<file path="config.mk">
export PLATFORM = ihp-sg13g2
export DESIGN_NAME = ex_mem_latch
export DESIGN_NICKNAME = d
export VERILOG_FILES = /design/src/rtl/ex_mem_latch.sv
export SDC_FILE = /design/constraint.sdc
export NUM_CORES = 1
export LEC_CHECK = 0
export BUFFER_PORTS_ARGS = -buffer_cell sg13g2_buf_4
export CAP_MARGIN = 20
export CORE_MARGIN = 25
export CORE_UTILIZATION = 23
export DETAILED_ROUTE_END_ITERATION = 8
export HOLD_SLACK_MARGIN = 0.12
export PLACE_DENSITY = 0.55
export SLEW_MARGIN = 20
export SYNTH_ARGS = -nofsm -noshare
export SYNTH_HDL_FRONTEND = slang
export SYNTH_SLANG_ARGS = --single-unit
</file>
<file path="constraint.sdc">
create_clock -name CLK -period 1.1 [get_ports CLK]
set_input_delay 0.165 -clock CLK [delete_from_list [all_inputs] [get_ports CLK]]
set_output_delay 0.165 -clock CLK [all_outputs]
set_load 0.005 [all_outputs]
</file>
<file path="src/rtl/ex_mem_latch.sv">
// EX/MEM pipeline register with a data-cache sequencer: fields appear one cycle after capture,
// loads/stores hold dmemREN/dmemWEN until dhit while mem_stall holds the upstream stages.
module ex_mem_latch #(
  parameter int WORD_W = 32
) (
  input  logic              CLK,
  input  logic              nRST,
  input  logic              regwrite,
  input  logic [1:0]        memtoreg,
  input  logic              request_dmemREN,
  input  logic              request_dmemWEN,
  input  logic              halt_out,
  input  logic [WORD_W-1:0] NPC,
  input  logic [WORD_W-1:0] alu_result,
  input  logic [WORD_W-1:0] rdat_two,
  input  logic [4:0]        wsel,
  input  logic [WORD_W-1:0] imemload,
  input  logic [WORD_W-1:0] uppersixteen,
  input  logic              stall,
  input  logic              flush,
  input  logic              dhit,
  input  logic [WORD_W-1:0] dmemload,
  output logic              dmemREN,
  output logic              dmemWEN,
  output logic [WORD_W-1:0] dmemaddr,
  output logic [WORD_W-1:0] dmemstore,
  output logic              mem_stall,
  output logic              regwrite_ex_mem_output,
  output logic [1:0]        memtoreg_ex_mem_output,
  output logic              halt_out_ex_mem_output,
  output logic [WORD_W-1:0] NPC_ex_mem_output,
  output logic [WORD_W-1:0] alu_result_ex_mem_output,
  output logic [WORD_W-1:0] imemload_ex_mem_output,
  output logic [WORD_W-1:0] uppersixteen_ex_mem_output,
  output logic [4:0]        wsel_ex_mem_output,
  output logic [WORD_W-1:0] load_data_ex_mem_output
);

  typedef enum logic [1:0] {IDLE = 2'd0, ACCESS = 2'd1, DONE = 2'd2} state_t;

  state_t            state_q;
  logic              ren_q, wen_q, mem_stall_q;
  logic              regwrite_q, halt_q;
  logic [1:0]        memtoreg_q;
  logic [4:0]        wsel_q;
  logic [WORD_W-1:0] npc_q, alu_q, rdat_q, imem_q, upper_q, load_q;

  logic not_busy, bubble, capture;

  // A flush outside ACCESS always inserts a bubble, even under stall.
  assign not_busy = (state_q != ACCESS);
  assign bubble   = not_busy & flush;
  assign capture  = not_busy & ~stall & ~flush;

  always_ff @(posedge CLK or negedge nRST) begin
    if (!nRST) begin
      state_q     <= IDLE;
      ren_q       <= 1'b0;
      wen_q       <= 1'b0;
      mem_stall_q <= 1'b0;
      regwrite_q  <= 1'b0;
      halt_q      <= 1'b0;
      memtoreg_q  <= '0;
      wsel_q      <= '0;
      npc_q       <= '0;
      alu_q       <= '0;
      rdat_q      <= '0;
      imem_q      <= '0;
      upper_q     <= '0;
      load_q      <= '0;
    end else if (state_q == ACCESS) begin
      if (dhit) begin
        load_q      <= ren_q ? dmemload : '0;
        ren_q       <= 1'b0;
        wen_q       <= 1'b0;
        mem_stall_q <= 1'b0;
        state_q     <= DONE;
      end
    end else if (bubble) begin
      state_q     <= IDLE;
      ren_q       <= 1'b0;
      wen_q       <= 1'b0;
      mem_stall_q <= 1'b0;
      regwrite_q  <= 1'b0;
      memtoreg_q  <= '0;
      wsel_q      <= '0;
      npc_q       <= '0;
      alu_q       <= '0;
      rdat_q      <= '0;
      imem_q      <= '0;
      upper_q     <= '0;
      load_q      <= '0;
    end else if (capture) begin
      // A simultaneous load+store request is treated as a load.
      state_q     <= (request_dmemREN | request_dmemWEN) ? ACCESS : IDLE;
      ren_q       <= request_dmemREN;
      wen_q       <= request_dmemWEN & ~request_dmemREN;
      mem_stall_q <= request_dmemREN | request_dmemWEN;
      regwrite_q  <= regwrite;
      halt_q      <= halt_q | halt_out;
      memtoreg_q  <= memtoreg;
      wsel_q      <= wsel;
      npc_q       <= NPC;
      alu_q       <= alu_result;
      rdat_q      <= rdat_two;
      imem_q      <= imemload;
      upper_q     <= uppersixteen;
      load_q      <= '0;
    end
  end

  assign dmemREN                    = ren_q;
  assign dmemWEN                    = wen_q;
  assign mem_stall                  = mem_stall_q;
  assign dmemaddr                   = alu_q;
  assign dmemstore                  = rdat_q;
  assign regwrite_ex_mem_output     = regwrite_q;
  assign memtoreg_ex_mem_output     = memtoreg_q;
  assign halt_out_ex_mem_output     = halt_q;
  assign NPC_ex_mem_output          = npc_q;
  assign alu_result_ex_mem_output   = alu_q;
  assign imemload_ex_mem_output     = imem_q;
  assign uppersixteen_ex_mem_output = upper_q;
  assign wsel_ex_mem_output         = wsel_q;
  assign load_data_ex_mem_output    = load_q;

endmodule

</file>
==> results.cfg, run 1 <==
[run_status]
status = completed

[clock_network]
h-tree-depth = 2
cts_tree = done
root_buffer = buf_8
clock_path_buffers = 3
clock-sinks = 205
cts_buffers = 31
clock_latency_ps = 300
path_clk_slew_ps = 30

[timing]
period_share_pct = 92.9
setup_viol = 0
holdWs_ps = 135
fanout_violations = 0
skew_ps = 5.01
worstMarginPinSlew_ps = 217
period_needed_ps = 1020
rsz0062_at_grt = false
relSlewSlack_pct = 91.3
report.final.slew_viol_count = 0
finalHoldViolations = 0
fmaxAchievable_mhz = 979
setup_tns_ps = 0

[setup_path]
endpoint_kind = register
reg2reg_depth = 7
setup.worst_path.start = stall
crit_type = in -> reg
cp-start-kind = input port
regToRegSetupSlack_ps = 80
crit_fanout = 8
worstPathArrival_ps = 1190
crit_required_ps = 1270
reg2reg_to = dmemstore[21]
reg2reg_from = state_q[0]
crit_path_end = load_data_ex_mem_output[7]

[synthesis]
synthesis.nets = 1156
synth_commonest_cells = o21ai_1, dfrbpq_1, inv_1
syn_avg_cell_area_sq_um = 17.8
yosysTopAreaCellShare_pct = 59.4
synth_most_common_cell = o21ai_1
ys.flop_type = dfrbpq_1
netlist_area_sq_um = 16900
yosysSeqAreaShare_pct = 59.4
synth.distinct_cells = 20
synth_cells = 948
synth-seq-cells = 205
synth_top_area_cell = dfrbpq_1
yosysWarnings = 1
synth_top_cells_by_area = dfrbpq_1, o21ai_1, inv_1, a21oi_1, nand3_1

[die]
die-area_sq_um = 103000
die_y_um = 321
rows = 71
tapCellCount = 0
floorplan.initialDensity_pct = 23.3
num_io_pins = 444
die_w_um = 321
coreArea_sq_um = 72500

[route]
vias = 9467
drt_iter0_drc = 392
wirelength_mm = 58.5
drc_errors = 0
dr.pass1.iters = 4
ant_nets = 0
viasPerCell = 5.53
wire_per_inst_um = 34.2

[finish]
layout-drive-gt1-share_pct = 35.0
nets = 1919
area_delta_synth_final_pct = 72.2
nFillCells = 4299
stdcell_count = 1712
antenna_cells = 0

[placement]
place.gp.congestion = 0.630
placed_cells = 1472
dp_hpwl_mm = 46.7
port_buffers = 443

[grt]
overflow = 0
grt_usage_pct = 7.22
grt_max_degree = 9
antenna_found_initial = 0
grt_pass1_vias = 10500
grt_first_pass_wirelength_mm = 84.4

[power]
power_density_nw_per_um2 = 819
irDropWorstVdd_mv = 12.4
power_leakage_nw = 3040
total_power_mw = 23.9

[min_path]
hp-class = in -> reg

[flow_run]
drv_cap = 0
==> worst min path at each step <==
stage	endpoint	start	slack, ps	cells after the start
after floorplan	NPC_ex_mem_output[0]	nRST	260	0
after global placement	halt_out_ex_mem_output	halt_out_ex_mem_output	280	2
after detailed placement	NPC_ex_mem_output[7]	NPC_ex_mem_output[7]	290	2
after CTS	state_q[0]	flush	120	3
after global routing	state_q[0]	flush	120	3
final	state_q[0]	flush	140	3
==> power by group <==
part	internal [mW]	switching, mW
clock	4.07	2.25
combinational	3.12	2.32
sequential	11.6	0.512
==> state kept, by name, indices dropped and copies added (netlist names) <==
| register | count |
|---|---|
| state_q | 2 |
| imemload_ex_mem_output | 32 |
| load_data_ex_mem_output | 32 |
| dmemstore | 32 |
| NPC_ex_mem_output | 32 |
| dmemREN | 1 |
| alu_result_ex_mem_output | 32 |
| uppersixteen_ex_mem_output | 32 |
| dmemWEN | 1 |
| regwrite_ex_mem_output | 1 |
| memtoreg_ex_mem_output | 2 |
| halt_out_ex_mem_output | 1 |
| wsel_ex_mem_output | 5 |
==> placed cells by master, fill, tap and decap left out, drive strengths merged <==
cell         instances
nand3               70
nor3                 1
a21oi               71
inv                137
nand2b               2
nor2                 2
mux2                 3
nor4                 1
o21ai              301
dlygate4sd3        206
nand4               33
dfrbpq             205
nor2b                2
buf                678
==> critical path: stages <==
cell and delay (ps):
buf_4 80, dlygate4sd3_1 380, nand2b_1 100, mux2_2 200, buf_8 100, buf_8 80
o21ai_1 90
==> cell type report <==
class                   instances  area (sq um)  area share [%]
repair buffers                850         12400            42.6
clock buffers                  34          1410            4.85
inverters                     137           748            2.57
multi-input cells             486          4510            15.5
flip-flops and latches        205         10000            34.5
==> stage by stage <==
step	worst slack, ps	utilization (%)	instance area [sq um]
floorplan	199	-	16900
global placement	29.4	33.5	24300
detailed placement	-22.3	33.5	24300
CTS	15.7	40.1	29100
global route	1.26	40.1	29100
finish	78.5	40.1	29100
==> cells by family (layout without fill, tap and decap cells) <==
family	Yosys count	in the layout	synth area share (%)
AOI/OAI and AO/OA	372	372	20.0
buffers and inverters	257	1021	14.0
DFF	205	205	59.4
muxes	3	3	0.322
and+or+nand+nor	111	111	6.35
==> per-layer routing <==
layer / track usage, % / wire (um)
Metal4: 0.190 / 1060
Metal3: 12.8 / 28800
Metal5: 0 / 4
Metal2: 16.2 / 28600
==> what timing repair did <==
item                                    in CTS  in global routing
hold buffers                               206                  0
setup buffers                                0                  0
endpoints found under the setup margin       2                 99
gates resized for setup                      2                 10
endpoints found under the hold margin      204                  0
pin swaps                                    0                  1
No activity file was read; power rests on OpenSTA's default activity.
==> run 2: changes to the inputs <==
- SKIP_LAST_GASP: not set -> 1
- clock period: 1.1 -> 1.2 ns (I/O delays scaled with it)
==> run 2 against run 1 <==
Effect of this change: hold slack better by 17 ps; critical path type is now in -> async; clock-buffer cell count unchanged; critical path depth down 2; largest power group unchanged; non-clock buffer count up 12; sequential cell count unchanged; combinational power down 13%; global-route usage about the same; first-iteration DRC count up 14%; clock skew up 3.5 ps; final cell count up 0.70%; final area down 1.7%; sequential power down 8%; highest routed layer is now Metal4.
==> results.cfg, run 2 (same netlist as run 1, synthesis figures left out) <==
[power]
irDropWorstVdd_mv = 12.7
power_density_nw_per_um2 = 757
power_leakage_nw = 3050

[timing]
setup_viol = 0
fmaxAchievable_mhz = 877
report.final.slew_viol_count = 0
skew_ps = 8.52
finalHoldViolations = 0
layout_setup_ws_ps = 59.3
holdWs_ps = 152
period_share_pct = 95.1
relSlewSlack_pct = 90.7
fanout_violations = 0
worstMarginPinSlew_ps = 233
rsz0062_at_grt = false
period_needed_ps = 1140

[setup_path]
reg2reg_to = load_data_ex_mem_output[1]
crit_required_ps = 1310
endpoint_kind = asynchronous set/reset pin
reg2reg_depth = 6
crit_fanout = 8
reg2reg_from = state_q[0]
regToRegSetupSlack_ps = 110
worstPathArrival_ps = 1250
crit_type = in -> async
cp-start-kind = input port

[route]
wire_per_inst_um = 34.3
viasPerCell = 5.54
vias = 9554
dr.pass1.iters = 5
wirelength_mm = 59.1
drt_iter0_drc = 445
ant_nets = 0
drc_errors = 0

[clock_network]
h-tree-depth = 2
clock_path_buffers = 3
clock-sinks = 205
path_clk_slew_ps = 30
root_buffer = buf_8
cts_buffers = 31
cts_tree = done
clock_latency_ps = 300

[die]
die_w_um = 321
die-area_sq_um = 103000
num_io_pins = 444
tapCellCount = 0
coreArea_sq_um = 72500
floorplan.initialDensity_pct = 23.3
rows = 71
die_y_um = 321

[grt]
antenna_found_initial = 0
grt_max_degree = 9
grt_first_pass_wirelength_mm = 84.2
overflow = 0
grt_usage_pct = 7.21
grt_pass1_vias = 10500

[placement]
dp_hpwl_mm = 47.3
place_ws_ps = -19.1
port_buffers = 443
placed_area_sq_um = 23900
place.gp.congestion = 0.623

[min_path]
hp-class = in -> reg
min-delay-start = request_dmemWEN
whs_endpoint = dmemWEN
hold_depth = 4

[finish]
nFillCells = 4355
fin_area_sq_um = 28600
antenna_cells = 0
fin_util_pct = 39.5
layout-drive-gt1-share_pct = 32.5
area_delta_synth_final_pct = 69.3
final_common_cell = buf_4
nets = 1931
mostFrequentLayoutCells = buf_4, o21ai_1, dfrbpq_1, dlygate4sd3_1
regArea_sq_um = 10000
multi_input_area_sq_um = 4500

[flow_run]
drv_cap = 0

[run_status]
status = completed
[run 2: critical path, cell delays in order]
cell and delay [ps]:
dlygate4sd3_1 350, buf_4 150, buf_2 130, buf_1 190, buf_1 260
[run 2: per-layer routing]
| layer | vias up | track usage [%] | routed length [um] |
|---|---|---|---|
| Metal2 | 4542 | 16.5 | 29600 |
| Metal3 | 117 | 12.7 | 28900 |
| Metal1 | 4895 | - | - |
| Metal4 | 0 | 0 | 534 |
| Metal5 | - | 0 | 0 |
[run 2: area by class of cell]
class                           instances  share of cell area (%)
Inverter                              137                    2.61
Sequential cell                       205                    35.1
Clock buffer                           34                    4.93
Timing Repair Buffer                  862                    41.6
Multi-Input combinational cell        486                    15.7
[run 2: timing repair]
item | CTS | global route
endpoints found under the hold margin | 202 | 1
setup endpoints to repair | 1 | 12
setup buffers | 0 | 0
resized for setup | 1 | 4
hold buffers | 203 | 1
pin swaps | 0 | 0
[run 2: report_power, final]
part / switching [mW] / internal (mW)
Combinational: 2.12 / 2.64
Sequential: 0.482 / 10.6
Clock: 2.06 / 3.73
[run 2: how the worst max path moves through the flow]
stage | start | end | slack (ps) | depth (start not counted)
after floorplan | state_q[1] | NPC_ex_mem_output[0] | 300 | 6
after global placement | stall | load_data_ex_mem_output[25] | 80 | 6
after detailed placement | stall | dmemstore[16] | -20 | 7
after CTS | dmemREN | dmemREN | 40 | 3
after global routing | nRST | uppersixteen_ex_mem_output[7] | 20 | 5
final | nRST | NPC_ex_mem_output[9] | 60 | 5
[run 2: per-stage QoR]
stage	cells	TNS (ps)	power, mW
floorplan	948	0	12.7
finish	1724	0	21.6
global route	1724	0	22.4
CTS	1723	0	21.7
global placement	1484	0	15.4
detailed placement	1486	-24.7	15.5
